## src/rtl/mathbox_useq.sv

```systemverilog
// Mathbox microcode sequencer: walks the 256x24 microcode ROM from a start
// address, resolves (conditional) jumps and stops on HALT or the step watchdog.
module mathbox_useq #(
  parameter int unsigned MAX_STEPS = 256
) (
  input  logic        clk,
  input  logic        reset_n,
  input  logic        start,
  input  logic [7:0]  start_addr,
  input  logic        cond_in,
  output logic [7:0]  rom_addr,
  output logic        rom_cs,
  input  logic [23:0] rom_data,
  output logic [23:0] uinst,
  output logic        uinst_valid,
  output logic        busy,
  output logic        done,
  output logic        timeout
);

  localparam logic [15:0] STEP_LIMIT = 16'(MAX_STEPS);

  typedef enum logic [1:0] {
    IDLE  = 2'd0,
    FETCH = 2'd1,
    EXEC  = 2'd2
  } state_t;

  state_t      state_reg, state_next;
  logic [7:0]  pc_reg, pc_next;
  logic [15:0] step_reg, step_next, step_inc;
  logic [23:0] uinst_reg, uinst_next;
  logic        valid_reg, valid_next;
  logic        busy_reg, busy_next;
  logic        done_reg, done_next;
  logic        timeout_reg, timeout_next;

  assign step_inc = (step_reg == 16'hFFFF) ? step_reg : step_reg + 16'd1;

  always_comb begin
    state_next   = state_reg;
    pc_next      = pc_reg;
    step_next    = step_reg;
    uinst_next   = uinst_reg;
    valid_next   = 1'b0;
    busy_next    = busy_reg;
    done_next    = 1'b0;
    timeout_next = 1'b0;
    case (state_reg)
      IDLE: begin
        // A start coinciding with the done/timeout pulse is dropped.
        if (start && !done_reg && !timeout_reg) begin
          pc_next    = start_addr;
          step_next  = 16'd0;
          busy_next  = 1'b1;
          state_next = FETCH;
        end
      end
      FETCH: state_next = EXEC;
      EXEC: begin
        uinst_next = rom_data;
        valid_next = 1'b1;
        step_next  = step_inc;
        if (rom_data[4]) begin
          done_next  = 1'b1;
          busy_next  = 1'b0;
          state_next = IDLE;
        end else if (step_inc >= STEP_LIMIT) begin
          timeout_next = 1'b1;
          busy_next    = 1'b0;
          state_next   = IDLE;
        end else if (rom_data[7] && (!rom_data[6] || cond_in)) begin
          pc_next    = rom_data[23:16];
          state_next = FETCH;
        end else begin
          pc_next    = pc_reg + 8'd1;
          state_next = FETCH;
        end
      end
      default: begin
        busy_next  = 1'b0;
        state_next = IDLE;
      end
    endcase
  end

  always_ff @(posedge clk or negedge reset_n) begin
    if (!reset_n) begin
      state_reg   <= IDLE;
      pc_reg      <= 8'd0;
      step_reg    <= 16'd0;
      uinst_reg   <= 24'd0;
      valid_reg   <= 1'b0;
      busy_reg    <= 1'b0;
      done_reg    <= 1'b0;
      timeout_reg <= 1'b0;
    end else begin
      state_reg   <= state_next;
      pc_reg      <= pc_next;
      step_reg    <= step_next;
      uinst_reg   <= uinst_next;
      valid_reg   <= valid_next;
      busy_reg    <= busy_next;
      done_reg    <= done_next;
      timeout_reg <= timeout_next;
    end
  end

  assign rom_addr    = pc_reg;
  assign rom_cs      = (state_reg == FETCH);
  assign uinst       = uinst_reg;
  assign uinst_valid = valid_reg;
  assign busy        = busy_reg;
  assign done        = done_reg;
  assign timeout     = timeout_reg;

endmodule

```

## config.mk

```make
export PLATFORM = asap7
export DESIGN_NAME = mathbox_useq
export DESIGN_NICKNAME = d
export VERILOG_FILES = /design/src/rtl/mathbox_useq.sv
export SDC_FILE = /design/constraint.sdc
export NUM_CORES = 1
export LEC_CHECK = 0
export BUFFER_PORTS_ARGS = -buffer_cell BUFx2_ASAP7_75t_R
export CORE_MARGIN = 1
export CORE_UTILIZATION = 50
export CORNER = WC
export DETAILED_ROUTE_END_ITERATION = 8
export GPL_TIMING_DRIVEN = 0
export HOLD_SLACK_MARGIN = 2.0
export PLACE_DENSITY_LB_ADDON = 0.2
export SLEW_MARGIN = 20
export SYNTH_ARGS = -nofsm -noshare
export SYNTH_HDL_FRONTEND = slang
export SYNTH_SLANG_ARGS = --single-unit
```

## constraint.sdc

```tcl
# times in ps, capacitances in fF
create_clock -name clk -period 530 [get_ports clk]
set_clock_uncertainty 15 [all_clocks]
set_input_delay 26.5 -clock clk [delete_from_list [all_inputs] [get_ports clk]]
set_output_delay 26.5 -clock clk [all_outputs]
set_load 5 [all_outputs]
```

## asap7_excerpts/config.mk

```make
# Excerpt of asap7/config.mk
# The design's config.mk overrides what is set with ?=.
export DONT_USE_CELLS          = *x1p*_ASAP7* *xp*_ASAP7*
export DONT_USE_CELLS          += SDF* ICG*
export IO_PLACER_H             ?= M4
export IO_PLACER_V             ?= M5
export PLACE_DENSITY ?= 0.60
export MIN_ROUTING_LAYER       ?= M2
export MIN_CLK_ROUTING_LAYER   ?= M4
export MAX_ROUTING_LAYER       ?= M7
```

## asap7_excerpts/tech.lef

```lef
# Excerpt of asap7/lef/asap7_tech_1x_201209.lef
LAYER M2
  TYPE ROUTING ;
  DIRECTION HORIZONTAL ;
  WIDTH 0.018 ;
  PITCH 0.045 0.036 ;
END M2
LAYER M3
  TYPE ROUTING ;
  DIRECTION VERTICAL ;
  PITCH 0.036 ;
  WIDTH 0.018 ;
END M3
LAYER M4
  TYPE ROUTING ;
  DIRECTION HORIZONTAL ;
  PITCH 0.048 ;
  WIDTH 0.024 ;
END M4
LAYER M5
  TYPE ROUTING ;
  DIRECTION VERTICAL ;
  PITCH 0.048 ;
  WIDTH 0.024 ;
END M5
LAYER M6
  TYPE ROUTING ;
  DIRECTION HORIZONTAL ;
  PITCH 0.064 ;
  WIDTH 0.032 ;
END M6
LAYER M7
  TYPE ROUTING ;
  DIRECTION VERTICAL ;
  PITCH 0.064 ;
  WIDTH 0.032 ;
  TYPE ROUTING ;
  DIRECTION VERTICAL ;
END M7
# Excerpt of asap7/lef/asap7sc7p5t_28_R_1x_220121a.lef
SITE asap7sc7p5t
  CLASS CORE ;
  SIZE 0.054 BY 0.270 ;
END asap7sc7p5t
```

## asap7_excerpts/setRC.tcl

```tcl
# Excerpt of asap7/setRC.tcl
# kohm/um and fF/um, for estimates until the routed wires are extracted.
set_layer_rc -layer M2 -resistance 4.62311E-02 -capacitance 1.84542E-01
set_layer_rc -layer M3 -resistance 3.63251E-02 -capacitance 1.53955E-01
set_layer_rc -layer M4 -resistance 2.03083E-02 -capacitance 1.89434E-01
set_layer_rc -layer M5 -resistance 1.93005E-02 -capacitance 1.71593E-01
set_layer_rc -layer M6 -resistance 1.18619E-02 -capacitance 1.76146E-01
set_layer_rc -layer M7 -resistance 1.25311E-02 -capacitance 1.47030E-01
set_wire_rc -signal -resistance 3.23151E-02 -capacitance 1.73323E-01
set_wire_rc -clock -resistance 5.13971E-02 -capacitance 1.44549E-01
```

## asap7_excerpts/cells.lib

```liberty
/* Parts of the Liberty data used for synthesis and timing (excerpt, values as in the source). It
   holds, for a selection of cell families, the type with the most total area after synthesis of the
   first run. It also covers part of the worst setup path after layout of the first run. Some of
   that path's arcs have their delay table, with only the index points near the path's slews and
   loads. Where several tables fit an arc's edges, the slowest sets its delay; tables that set no
   delay on this path are left out. All files have the units and conditions of the first. Everything
   else is left out. */
/* asap7/lib/NLDM/asap7sc7p5t_AO_RVT_SS_nldm_211120.lib.gz */
library (asap7sc7p5t_AO_RVT_SS_nldm_211120) {
  delay_model : table_lookup;
  capacitive_load_unit (1,ff);
  leakage_power_unit : "1pW";
  time_unit : "1ps";
  voltage_unit : "1V";
  nom_temperature : 100;
  nom_voltage : 0.63;
  operating_conditions (PVT_0P63V_100C) {
    process : 1;
    temperature : 100;
    voltage : 0.63;
  }
  cell (AO21x1_ASAP7_75t_R) {
    area : 0.08748;
    leakage_power () {
      value : 1595.57;
    }
    pin (Y) {
      direction : output;
      function : "(A1 * A2) + (B)";
    }
    pin (A1) {
      direction : input;
      capacitance : 0.514506;
    }
    pin (A2) {
      direction : input;
      capacitance : 0.528252;
    }
    pin (B) {
      direction : input;
      capacitance : 0.529141;
    }
  }
}
/* asap7/lib/NLDM/asap7sc7p5t_INVBUF_RVT_SS_nldm_220122.lib.gz */
library (asap7sc7p5t_INVBUF_RVT_SS_nldm_211120) {
  lu_table_template (delay_template_7x7_x1) {
    variable_1 : input_net_transition;
    variable_2 : total_output_net_capacitance;
  }
  cell (BUFx6f_ASAP7_75t_R) {
    area : 0.1458;
    pin (Y) {
      direction : output;
      function : "A";
      timing () {
        related_pin : "A";
        timing_sense : positive_unate;
        timing_type : combinational;
        cell_fall (delay_template_7x7_x1) {
          index_1 ("20, 40");
          index_2 ("2.88, 5.76, 11.52");
          values ( \
            "28.8082, 32.1925, 37.8381", \
            "35.6888, 39.0962, 44.7122" \
          );
        }
      }
    }
    pin (A) {
      direction : input;
      capacitance : 1.11924;
    }
  }
  cell (INVx1_ASAP7_75t_R) {
    area : 0.04374;
    leakage_power () {
      value : 707.158;
    }
    pin (Y) {
      direction : output;
      function : "!A";
    }
    pin (A) {
      direction : input;
      capacitance : 0.578766;
    }
  }
}
/* asap7/lib/NLDM/asap7sc7p5t_OA_RVT_SS_nldm_211120.lib.gz */
library (asap7sc7p5t_OA_RVT_SS_nldm_211120) {
  lu_table_template (delay_template_7x7_x1) {
    variable_1 : input_net_transition;
    variable_2 : total_output_net_capacitance;
  }
  cell (OA211x2_ASAP7_75t_R) {
    area : 0.11664;
    pin (Y) {
      direction : output;
      function : "(A1 * B * C) + (A2 * B * C)";
      timing () {
        related_pin : "C";
        timing_sense : positive_unate;
        timing_type : combinational;
        when : "(A1 * A2 * B)";
        cell_fall (delay_template_7x7_x1) {
          index_1 ("10, 20");
          index_2 ("1.44, 2.88, 5.76");
          values ( \
            "56.8892, 63.1709, 73.0247", \
            "60.2558, 66.5479, 76.3532" \
          );
        }
      }
    }
    pin (A1) {
      direction : input;
      capacitance : 0.452518;
    }
    pin (A2) {
      direction : input;
      capacitance : 0.481403;
    }
    pin (B) {
      direction : input;
      capacitance : 0.364942;
    }
    pin (C) {
      direction : input;
      capacitance : 0.375156;
    }
  }
  cell (OA21x2_ASAP7_75t_R) {
    area : 0.10206;
    leakage_power () {
      value : 2495.68;
    }
    pin (Y) {
      direction : output;
      function : "(A1 * B) + (A2 * B)";
    }
    pin (A1) {
      direction : input;
      capacitance : 0.513005;
    }
    pin (A2) {
      direction : input;
      capacitance : 0.542924;
    }
    pin (B) {
      direction : input;
      capacitance : 0.531608;
    }
  }
}
/* asap7/lib/NLDM/asap7sc7p5t_SEQ_RVT_SS_nldm_220123.lib */
library (asap7sc7p5t_SEQ_RVT_SS_nldm_220123) {
  lu_table_template (delay_template_7x7) {
    variable_1 : input_net_transition;
    variable_2 : total_output_net_capacitance;
  }
  cell (DFFASRHQNx1_ASAP7_75t_R) {
    area : 0.37908;
    leakage_power () {
      value : 4004.39;
    }
    pin (QN) {
      direction : output;
      function : "IQN";
      timing () {
        related_pin : "CLK";
        timing_sense : non_unate;
        timing_type : rising_edge;
        cell_fall (delay_template_7x7) {
          index_1 ("40, 80");
          index_2 ("1.44, 2.88, 5.76, 11.52");
          values ( \
            "102.134, 116.347, 136.878, 169.595", \
            "113.186, 127.4, 147.952, 180.674" \
          );
        }
      }
    }
    pin (CLK) {
      direction : input;
      capacitance : 0.433982;
    }
    pin (D) {
      direction : input;
      capacitance : 0.527811;
    }
    pin (RESETN) {
      direction : input;
      capacitance : 0.704025;
    }
    pin (SETN) {
      direction : input;
      capacitance : 1.02641;
    }
    ff (IQN,IQNN) {
      clear : "!SETN";
      clocked_on : "CLK";
      next_state : "!D";
      preset : "!RESETN";
    }
  }
}
/* asap7/lib/NLDM/asap7sc7p5t_SIMPLE_RVT_SS_nldm_211120.lib.gz */
library (asap7sc7p5t_SIMPLE_RVT_SS_nldm_211120) {
  lu_table_template (delay_template_7x7_x1) {
    variable_1 : input_net_transition;
    variable_2 : total_output_net_capacitance;
  }
  cell (AND3x1_ASAP7_75t_R) {
    area : 0.08748;
    leakage_power () {
      value : 1507.8;
    }
    pin (Y) {
      direction : output;
      function : "(A * B * C)";
    }
    pin (A) {
      direction : input;
      capacitance : 0.548668;
    }
    pin (B) {
      direction : input;
      capacitance : 0.511133;
    }
    pin (C) {
      direction : input;
      capacitance : 0.510343;
    }
  }
  cell (OR3x1_ASAP7_75t_R) {
    area : 0.08748;
    pin (Y) {
      direction : output;
      function : "(A) + (B) + (C)";
      timing () {
        related_pin : "B";
        timing_sense : positive_unate;
        timing_type : combinational;
        cell_fall (delay_template_7x7_x1) {
          index_1 ("20, 40");
          index_2 ("0.72, 1.44, 2.88");
          values ( \
            "45.6194, 51.1394, 60.1678", \
            "49.9718, 55.5064, 64.4964" \
          );
        }
      }
      timing () {
        related_pin : "C";
        timing_sense : positive_unate;
        timing_type : combinational;
        cell_fall (delay_template_7x7_x1) {
          index_1 ("40, 80");
          index_2 ("0.72, 1.44, 2.88, 5.76");
          values ( \
            "49.9615, 55.4759, 64.4735, 79.9924", \
            "55.8616, 61.5917, 70.8082, 86.4769" \
          );
        }
      }
    }
    pin (A) {
      direction : input;
      capacitance : 0.549179;
    }
    pin (B) {
      direction : input;
      capacitance : 0.510903;
    }
    pin (C) {
      direction : input;
      capacitance : 0.511424;
    }
  }
  cell (OR3x2_ASAP7_75t_R) {
    area : 0.10206;
    pin (Y) {
      direction : output;
      function : "(A) + (B) + (C)";
      timing () {
        related_pin : "A";
        timing_sense : positive_unate;
        timing_type : combinational;
        cell_fall (delay_template_7x7_x1) {
          index_1 ("40, 80");
          index_2 ("2.88, 5.76, 11.52");
          values ( \
            "65.664, 75.7995, 92.5381", \
            "76.9385, 87.0434, 103.805" \
          );
        }
      }
    }
    pin (A) {
      direction : input;
      capacitance : 0.54974;
    }
    pin (B) {
      direction : input;
      capacitance : 0.50876;
    }
    pin (C) {
      direction : input;
      capacitance : 0.538296;
    }
  }
  cell (OR4x2_ASAP7_75t_R) {
    area : 0.11664;
    pin (Y) {
      direction : output;
      function : "(A) + (B) + (C) + (D)";
      timing () {
        related_pin : "A";
        timing_sense : positive_unate;
        timing_type : combinational;
        cell_fall (delay_template_7x7_x1) {
          index_1 ("40, 80");
          index_2 ("1.44, 2.88, 5.76");
          values ( \
            "70.7894, 78.1117, 89.5411", \
            "81.7239, 89.0132, 100.281" \
          );
        }
      }
    }
    pin (A) {
      direction : input;
      capacitance : 0.552405;
    }
    pin (B) {
      direction : input;
      capacitance : 0.507768;
    }
    pin (C) {
      direction : input;
      capacitance : 0.505396;
    }
    pin (D) {
      direction : input;
      capacitance : 0.523285;
    }
  }
}
```

* Word level (Yosys, flattened, before mapping)
Cells that the tools add are included.
** Word-level totals
- Register bits after elaboration :: 54
- Word-level logic and storage cells :: 53
- Input port bits :: 36
** Cells by class
- Equality and inequality tests :: 7
- Reduce and logical (&&, ||, !) cells :: 12
- Mux-type cells :: 22
- Order comparisons :: 1
- Add/sub/neg operators :: 2
- Bitwise gates (word level) :: 1
** Operators by type and width (count)
- $mux 16 :: 2
- $mux 8 :: 4
- $pmux 16 s2 :: 1
- $add 16x1->16 const B :: 1
- $eq 16x16->1 const B :: 1
- $ge 16x9->1 const B :: 1
- $pmux 8 s2 :: 1
- $mux 1 :: 11
- $add 8x1->8 const B :: 1
- $ne 2x2->1 const B :: 3
- $pmux 2 s3 :: 1
- $reduce_and 4->1 :: 1
- $logic_and 1x1->1 :: 3
- $logic_not 1->1 :: 3
- $ne 3x3->1 const B :: 1
- $pmux 1 s3 :: 1
- $reduce_and 3->1 :: 1
- $eq 2x1->1 const B :: 1
- $eq 2x2->1 const B :: 1
- $logic_not 2->1 :: 1
- $mux 2 :: 1
- $reduce_and 2->1 :: 1
- $reduce_bool 2->1 :: 1
- $logic_or 1x1->1 :: 1
- $not 1->1 :: 1

* Logic depth before layout (Yosys ltp)
Gate-level depths: netlist of the first run.
- Depth in word-level cells :: 7
- Mapped depth :: 7

* Worst setup path after synthesis of the first run
No wires, ideal clock.
- Path kind :: reg-to-reg
- From :: register step_reg[0]
- To :: register step_reg[13]
- Library setup time :: 10.6 ps
- Period minus slack after synthesis :: 486.2 ps
- Required time :: 504.4 ps
- Stages on the path, launching flop included :: 7
- Buffers on the path :: 1
- Setup slack :: 43.8 ps
- Data arrival time :: 460.6 ps
- Cell sequence :: DFFASRHQNx1 > OR4x2 > OR3x2 > OR3x1 > OR3x1 > OA211x2 > BUFx6f
** Between the ends
- Word-level cells in the longest chain between the ends :: 3
- Elaborated cells between the ends (all ways) :: 4
- Those cells by class :: add/sub: 1; eq/ne: 1; mux: 2
** RTL lines
- from (decl) :: RTL line 31 : logic [15:0] step_reg, step_next, step_inc;
- from (signal assigned) :: RTL line 100 : step_reg <= step_next;
- $add 16x1->16 / $eq 16x16->1 (equally long branches) :: RTL line 38 : assign step_inc = (step_reg == 16'hFFFF) ? step_reg : step_reg + 16'd1;
- $mux 16 (*) :: RTL line 38
- $pmux 16 s2 (*) :: RTL line 49 : case (state_reg)
Mark *: on every way between the ends. The rest lies on a longest branch, timed or not.
A chain may end at the register's enable or synchronous reset.

* Final worst setup path of the first run
Ends and elaborated chain as after synthesis.

* Use of the excerpt's cells after synthesis of the first run
** Cells by type
- DFFASRHQNx1 :: count 54, area 20.470 um^2
- AO21x1 :: count 44, area 3.849 um^2
- INVx1 :: count 54, area 2.362 um^2
- AND3x1 :: count 24, area 2.100 um^2
- OA21x2 :: count 15, area 1.531 um^2
- OR3x1 :: count 15, area 1.312 um^2
- OA211x2 :: count 8, area 0.933 um^2
- OR4x2 :: count 5, area 0.583 um^2
- BUFx6f :: count 1, area 0.146 um^2
- OR3x2 :: count 1, area 0.102 um^2
- types not in the excerpt (22) :: count 89, area 9.594 um^2
- all cells :: count 310, area 42.982 um^2

* Cell delays on the worst setup path of the routed design of the first run
Extracted parasitics: loads include the wires, and delays are computed at the effective capacitance, not at the whole load.
** Launch
- Path kind :: reg-to-reg
- Launch clock arrival :: 85.6 ps
** Arcs
- DFFASRHQNx1 :: pins CLK -> QN, edge in and out rise -> fall, input wire delay 0.0 ps, input slew 70.8 ps, output load 4.31 fF, cell delay 134.8 ps
- OR4x2 :: pins A -> Y, edge in and out fall -> fall, input wire delay 0.6 ps, input slew 76.8 ps, output load 5.74 fF, cell delay 98.8 ps
- OR3x2 :: pins A -> Y, edge in and out fall -> fall, input wire delay 1.1 ps, input slew 52.0 ps, output load 5.10 fF, cell delay 76.6 ps
- OR3x1 :: pins C -> Y, edge in and out fall -> fall, input wire delay 0.7 ps, input slew 43.7 ps, output load 2.37 fF, cell delay 61.8 ps
- OR3x1 :: pins B -> Y, edge in and out fall -> fall, input wire delay 0.2 ps, input slew 37.2 ps, output load 0.48 fF, cell delay 47.5 ps
- OA211x2 :: pins C -> Y, edge in and out fall -> fall, input wire delay 0.1 ps, input slew 17.2 ps, output load 1.35 fF, cell delay 58.9 ps
- BUFx6f :: pins A -> Y, edge in and out fall -> fall, input wire delay 0.2 ps, input slew 23.6 ps, output load 0.57 fF, cell delay 27.3 ps
** At the end point
- Data arrival time :: 594.2 ps
- Required time :: 604.6 ps
- Setup slack :: 10.4 ps

==> impl_results.md, run 1 <==
- Run status: complete, no violations
- Hold Fails Final Rpt: 0
- Simple-gate share of the synthesized area: 0.171
- WL M3: around 490 um
- Post-synthesis compound-gate area fraction: 0.246
- Die ar.: between 100 and 150 um^2
- Overflow after GRT: 0
- CP top delay family: simple AND/OR/NAND/NOR gates
- RSZ-0062 raised after global routing: false
- Bufs and invs on worst path: 1
- Crit path time final: 520 ps
- Syn Area/Cell: between 0.1 and 0.15 um^2
- Endpoints failing setup: 0
- Worst Hold Class: in -> reg
- Sequential fraction of the synthesis area: 0.476
- Initial DRC count: 59
- Wl on M2: between 300 and 400 um
- Wire per inst: ~1.7 um
- Largest register FFs: 24
- Post-CTS Setup Repair Bufs: 0
- Slew Limit Fails: 0
- Final wirelength: between 900 and 1000 um
- VDD IR max: 2560 uV
- Port Buffer Count: 72
- Root buffer cell: BUFx2
- Core Util, Final: 0.692
- Io pins: between 70 and 80
- Vias in the first global route: 3499
- Minimum hold slack: approximately 6.9 ps
- Unique masters post-synth: 32
- Slew Limit Headroom: 0.671
- Syn. warnings: 1
- FF+latch count, synth: between 50 and 60
- Initial Util: 0.507
- NumNets Final: about 540
- Pwr Density: 7890 mW/mm^2
- Clock Latency Late Sink: between 90 and 100 ps
- Largest family of logic cells by synthesized area: compound AO/OA/AOI/OAI gates
- Static Leak: 581 nW
- Synthesized area: roughly 43 um^2
- Area Overhead vs Synth: 36.5%
- Die Y: 11.3 um
- First-pass GRT wire length: between 1500 and 2000 um
- GRT Total Usage: 0.0975
- Worst-margin pin slew: around 110 ps
- Slowest stage delay, CP: ~130 ps
- Adder-cell share of the synthesized area: 0
- Critical Path, Cell by Cell: OR4x2 > OR3x2 > OR3x1 > OR3x1 > OA211x2 > BUFx6f
- N_diodes: 0
- Share of layout cells above drive strength 1: 0.411
- Number of max-cap violations: 0
- Setup crit end kind: flop
- CTS H-tree lvls: 2
- Cell row count: 34
- XOR/XNOR share of the synthesized area: 0.0149
- Pre-CTS WS: 11.5 ps
- CP Data Arrival Time: 594 ps
- Clock sinks: 54
- Vias/cell: 6.45
- DRT antenna net count: 0
- Vias: around 3700
- CP max-delay cell: DFFASRHQNx1
- Kind of critical path: reg -> reg
- Max frequency: slightly below 2000 MHz
- Final worst-path setup slack: between 10 and 15 ps
- Critical Path Most Common Cell: OR3x1
- Residual DRC count: 0
- Clock transition at path regs: around 77 ps
- RePlAce Congestion: just under 0.6
- Worst Path Required: about 600 ps
- M4 WL post-DR: between 100 and 150 um
- Die Wd: 11.3 um
- Num CTS Buffers: 5
- Period Utilization, post-route: 0.980
- Startpoint types: flop
- Total power: between 0.4 and 0.5 mW
- Cells after Synth: between 300 and 400
- Largest net degree at the start of global routing: 26
- Max FO, Critical Path: 8
- Clock Path Buffers: 2
- Drt pass-1 iters: 2
- Core area: about 85 um^2
- CTS tree: built
- Dpl hpwl: 690 um
- Setup TNS: 0 ps
-- metrics by stage --
stage	instance area, um^2	instances
2_1_floorplan	45.3	363
3_3_place_gp	52.5	503
3_5_place_dp	53.2	505
4_1_cts	58.6	576
5_1_grt	58.7	576
6_report	58.7	576
-- cell usage after synthesis --
cell	n	area share
DFFASRHQNx1	54	0.48
INVx1	54	0.055
AO21x1	44	0.090
AND3x1	24	0.049
BUFx2	16	0.027
OA21x2	15	0.036
OR3x1	15	0.031
NOR2x1	11	0.022
OAI21x1	9	0.024
AND2x2	8	0.016
OA211x2	8	0.022
AO22x1	6	0.018
AND4x1	5	0.012
AO32x1	5	0.014
AOI21x1	5	0.014
OR4x2	5	0.014
NAND2x1	4	0.0081
AOI22x1	3	0.010
XNOR2x2	3	0.011
AO31x2	2	0.011
BUFx4f	2	0.0054
OR4x1	2	0.0047
AND5x1	1	0.0027
AOI221x1	1	0.0047
BUFx6f	1	0.0034
NAND3x1	1	0.0037
OAI22x1	1	0.0034
OR3x2	1	0.0024
OR5x1	1	0.0027
OR5x2	1	0.0031
TIEHIx1	1	0.0010
XOR2x2	1	0.0037
-- placed cells by master (no fill, tap or decap), drive strengths merged --
cell	n
BUF	163
AOI221	1
OA211	8
OAI22	1
DFFASRHQN	54
INV	55
XNOR2	3
AOI21	5
AND4	5
AND3	24
AO21	44
TIEHI	54
NAND3	1
OR3	16
OR4	7
OA21	15
NAND2	4
XOR2	1
OAI21	9
AND5	1
OR5	2
AND2	8
AO32	5
AO31	2
NOR2	11
AO22	6
AOI22	3
-- per-layer routing --
metal | GRT usage | part of all wire | vias up
M1 | - | - | 1400
M2 | 0.216 | 0.35 | 2010
M3 | 0.204 | 0.49 | 261
M4 | 0.0355 | 0.12 | 44
M5 | 0.0204 | 0.034 | 0
M6 | 0 | 0 | 0
M7 | 0 | 0 | -
-- layout make-up --
| cell class | instances | area (um^2) |
|---|---|---|
| fill | 443 | 26.1 |
| sequential | 54 | 20.5 |
| multi-input combinational | 182 | 18.6 |
| timing repair buffer | 137 | 10.5 |
| inverter | 54 | 2.36 |
| tie | 54 | 2.36 |
| tap | 68 | 1.98 |
| buffer | 19 | 1.55 |
| clock buffer | 7 | 0.714 |
| clock inverter | 1 | 0.102 |
-- power by group --
part | switching [mW] | leakage [nW] | total [mW] | internal, mW
Clock | 0.0292 | 13.1 | 0.0480 | 0.0187
Sequential | 0.0203 | 117 | 0.148 | 0.127
Combinational | 0.156 | 451 | 0.267 | 0.110
Total | 0.206 | 581 | 0.463 | 0.256
-- path summary, 6_finish.rpt --
kind                               from            to  slack [ps]  cells past startpoint
setup / recovery            step_reg[0]  step_reg[13]          10                      6
hold / removal             rom_data[15]     uinst[15]           7                      5
setup reg to reg            step_reg[0]  step_reg[13]          10                      6
hold reg to reg             step_reg[3]   step_reg[3]          66                      1
max in group asynchronous       reset_n  state_reg[1]         380                      7
min in group asynchronous       reset_n     uinst[19]          21                      6
-- what timing repair did --
item,CTS,global route
resized for setup,0,1
endpoints found under the hold margin,86,0
endpoints found under the setup margin,0,7
hold buffers,63,0
-- tightest hold or removal path, stage by stage --
cell and delay (ps):
BUFx2 23, BUFx2 26, BUFx2 26, AND3x1 23, AO21x1 26
-- kinds of logic (layout without fill, tap and decap cells) --
group,Yosys count,after routing
simple gates,79,79
xor+xnor,4,4
other cells,1,54
compound gates,99,99
buf+inv,73,218
flops,54,54
Note: power is estimated with default switching activity, not from simulation.
==> inputs of run 2 (changes only) <==
- ABC_AREA: default -> 1
==> run 2 against run 1 <==
Compared with the run above:
- clock-buffer cell count decreased by 1
- critical path type unchanged
- register-to-register slack worse by 9 ps
- clock power is 9.2% lower
- fmax is 1.7% lower
- core utilization increased by 2.0 points
- cell area up 15%
- hold slack worse by 2.0 ps
- sequential share of layout area decreased by 4.6 points
- power is 17% higher
- sequential cell count did not move
- critical path depth up 5
==> impl_results.md, run 2 <==
- Most frequent cells in the layout: 191 x BUFx2, 60 x INVx1, 56 x NOR2x1, 54 x DFFASRHQNx1, 54 x TIEHIx1 (was 155 x BUFx2, 54 x INVx1, 54 x DFFASRHQNx1, 54 x TIEHIx1, 44 x AO21x1)
- Critical path origin: step_reg[1] (was step_reg[0])
- First-pass GRT wire length: 1830 um (was 1590 um)
- Bufs and invs on worst path: 1 (unchanged)
- Final wirelength: 1100 um (was 982 um)
- Largest net degree at the start of global routing: 25 (was 26)
- CP top delay family: simple AND/OR/NAND/NOR gates (unchanged)
- Final worst-path setup slack: 1.39 ps (was 10.4 ps)
- Share of layout cells above drive strength 1: 0.413 (was 0.411)
- CP Capture Point: rom_addr[4] (was step_reg[13])
- Hold Fails Final Rpt: 0 (unchanged)
- RR Startpoint: step_reg[1] (was step_reg[0])
- Cells after Synth: 362 (was 310)
- NumNets Final: 640 (was 543)
- GRT Total Usage: 0.101 (was 0.0975)
- Overflow after GRT: 0 (unchanged)
- Syn. warnings: 1 (unchanged)
- Cell row count: 36 (was 34)
- Die ar.: 140 um^2 (was 127 um^2)
- GRT M3 Usage: 0.215 (was 0.204)
- Fraction of post-synthesis cell area in the top cell type by area: 0.423 (was 0.476)
- Synth async-reset ratio: 1.00 (unchanged)
- Root buffer cell: BUFx2 (unchanged)
- Worst Hold Class: in -> reg (unchanged)
- Pre-CTS WS: -50.1 ps (was 11.5 ps)
- Layout Cells excl Fill: 677 (was 576)
- Dpl hpwl: 758 um (was 690 um)
- Residual DRC count: 0 (unchanged)
- Clock Path Buffers: 2 (unchanged)
- Run status: complete, no violations (unchanged)
- Synth cell count leaders: 61 x INVx1, 58 x NOR2x1, 54 x DFFASRHQNx1 (was 54 x DFFASRHQNx1, 54 x INVx1, 44 x AO21x1)
- Top_reg_cell synth: DFFASRHQNx1 (unchanged)
- Slew Limit Fails: 0 (unchanged)
- Io pins: 73 (unchanged)
- Worst Path Required: 580 ps (was 605 ps)
- Number of max-cap violations: 0 (unchanged)
- Wire per inst: 1.63 um (was 1.70 um)
- Core Util, Final: 0.711 (was 0.692)
- M2 Usage GRT: 0.219 (was 0.216)
- RSZ-0062 raised after global routing: true (was false)
- Drt pass-1 iters: 3 (was 2)
- Critical Path, Cell by Cell: NOR2x2 > NAND2x2 > NOR2x2 > AND2x2 > OAI21x1 > NOR2x1 > AND2x2 > AOI21x1 > BUFx6f > OAI21x1 > NAND2x2 (was OR4x2 > OR3x2 > OR3x1 > OR3x1 > OA211x2 > BUFx6f)
- CTS H-tree lvls: 2 (unchanged)
- Max FO, Critical Path: 9 (was 8)
- Die Y: 11.8 um (was 11.3 um)
- Largest area contributor in the netlist: DFFASRHQNx1 (unchanged)
- Initial Util: 0.509 (was 0.507)
- CTS tree: built (unchanged)
- Initial DRC count: 92 (was 59)
- Most frequent cell after synthesis: INVx1
- CP max-delay cell: DFFASRHQNx1 (unchanged)
- Kind of critical path: reg -> reg (unchanged)
- Clock sinks: 54 (unchanged)
- DRT antenna net count: 0 (unchanged)
- Slew Limit Headroom: 0.673 (was 0.671)
- Most Crowded Layer GR: M2 (unchanged)
- Unique masters post-synth: 29 (was 32)
- Syn Area/Cell: 0.134 um^2 (was 0.139 um^2)
- Synth top area cells: DFFASRHQNx1 42%, NOR2x1 10%, AO21x1 6.5% (was DFFASRHQNx1 48%, AO21x1 9.0%, INVx1 5.5%)
- Die Wd: 11.8 um (was 11.3 um)
- FF+latch count, synth: 54 (unchanged)
- Pwr Density: 8010 mW/mm^2 (was 7890 mW/mm^2)
- Sequential fraction of the synthesis area: 0.423 (was 0.476)
- Largest register FFs: 24 (unchanged)
- WP depth: 11 (was 6)
- CP Data Arrival Time: 579 ps (was 594 ps)
- WL M3: 572 um (was 485 um)
- Wl on M2: 385 um (was 345 um)
- Vias/cell: 5.97 (was 6.45)
- Vias: 4045 (was 3715)
- Synthesized area: 48.4 um^2 (was 43.0 um^2)
- Period Utilization, post-route: 0.997 (was 0.980)
- Reg-to-reg slack, setup: 1 ps (was 10 ps)
- Crit path time final: 529 ps (was 520 ps)
- Minimum hold slack: 4.86 ps (was 6.85 ps)
- Placed cell count: 561 (was 505)
- Area Overhead vs Synth: 39.7% (was 36.5%)
- Max frequency: 1890 MHz (was 1920 MHz)
- Startpoint types: flop (unchanged)
- Num CTS Buffers: 5 (unchanged)
- Worst-margin pin slew: 105 ps (about the same)
- Port Buffer Count: 72 (unchanged)
- Clock Latency Late Sink: 92 ps (was 90 ps)
- Setup crit end kind: flop (unchanged)
- Core area: 95.0 um^2 (was 84.8 um^2)
- Commonest non-fill, non-tap cell in the layout: BUFx2 (unchanged)
- Slowest stage delay, CP: 117 ps (was 135 ps)
- Routing usage on M4: 0.0273 (was 0.0355)
- M4 WL post-DR: 95 um (was 119 um)
- Clock transition at path regs: 83 ps (was 77 ps)
- Vias in the first global route: 3972 (was 3499)
- R2R cell count: 11 (was 6)
- Reg2Reg Capture Point: rom_addr[4] (was step_reg[13])
- RePlAce Congestion: 0.571 (was 0.592)
- N_diodes: 0 (unchanged)
- VDD IR max: 2560 uV (about the same)
- Static Leak: 677 nW (was 581 nW)
- Endpoints failing setup: 0 (unchanged)
run 2: repair_timing:
action,4_1_cts,5_1_grt
gates cloned,0,0
setup buffers,16,5
pin swaps,4,3
endpoints found under the setup margin,9,9
gates resized for setup,4,0
hold endpoints to repair,89,2
hold buffers,85,2
run 2: logic make-up after synthesis:
logic type | count (synthesis) | synth area share
compound gates | 95 | 0.214
xor+xnor | 1 | 0.00332
buf+inv | 81 | 0.0853
flops | 54 | 0.423
other cells | 1 | 0.000904
simple gates | 130 | 0.273
run 2: cell type report:
type                       count  area [um^2]
timing repair buffer         182         13.9
tie                           54         2.36
inverter                      66         2.97
buffer                        15         1.25
multi-input combinational    226         23.9
sequential                    54         20.5
tap                           72         2.10
clock buffer                   6        0.437
clock inverter                 2        0.219
fill                         515         27.4
run 2: per-stage QoR:
step	setup TNS (ps)	instance area, um^2	power (mW)
after floorplan	-19.3	50.9	0.392
after global placement	-351	58.2	0.453
after detailed placement	-399	58.8	0.457
after CTS	0	67.0	0.535
after global routing	-113	67.6	0.562
final	0	67.6	0.541
run 2: worst min-delay path by stage:
stage          cells after the start  slack, ps     startpoint          end
5_1_grt                            5          2  start_addr[1]  rom_addr[1]
4_1_cts                            6          2  start_addr[4]  rom_addr[4]
2_1_floorplan                      0        -17        reset_n         busy
6_report                           5          5  start_addr[1]  rom_addr[1]
3_3_place_gp                       2         48   rom_data[10]    uinst[10]
3_5_place_dp                       1         18        reset_n    uinst[19]
run 2: worst min-delay path: cells and delay by family:
| family | cells | cell delay, ps |
|---|---|---|
| compound gates | 1 | 36 |
| buf+inv | 2 | 49 |
| simple gates | 2 | 41 |
run 2: power by group:
part	internal, mW	switching (mW)	total (mW)
Combinational	0.142	0.197	0.340
Clock	0.0115	0.0321	0.0436
Sequential	0.131	0.0265	0.157
run 2: routing by layer:
metal  up-vias  part of all wire
M1        1573                 -
M2        2205              0.35
M3         219              0.52
M4          48             0.086
M5           0             0.045
M6           0                 0
M7           -                 0
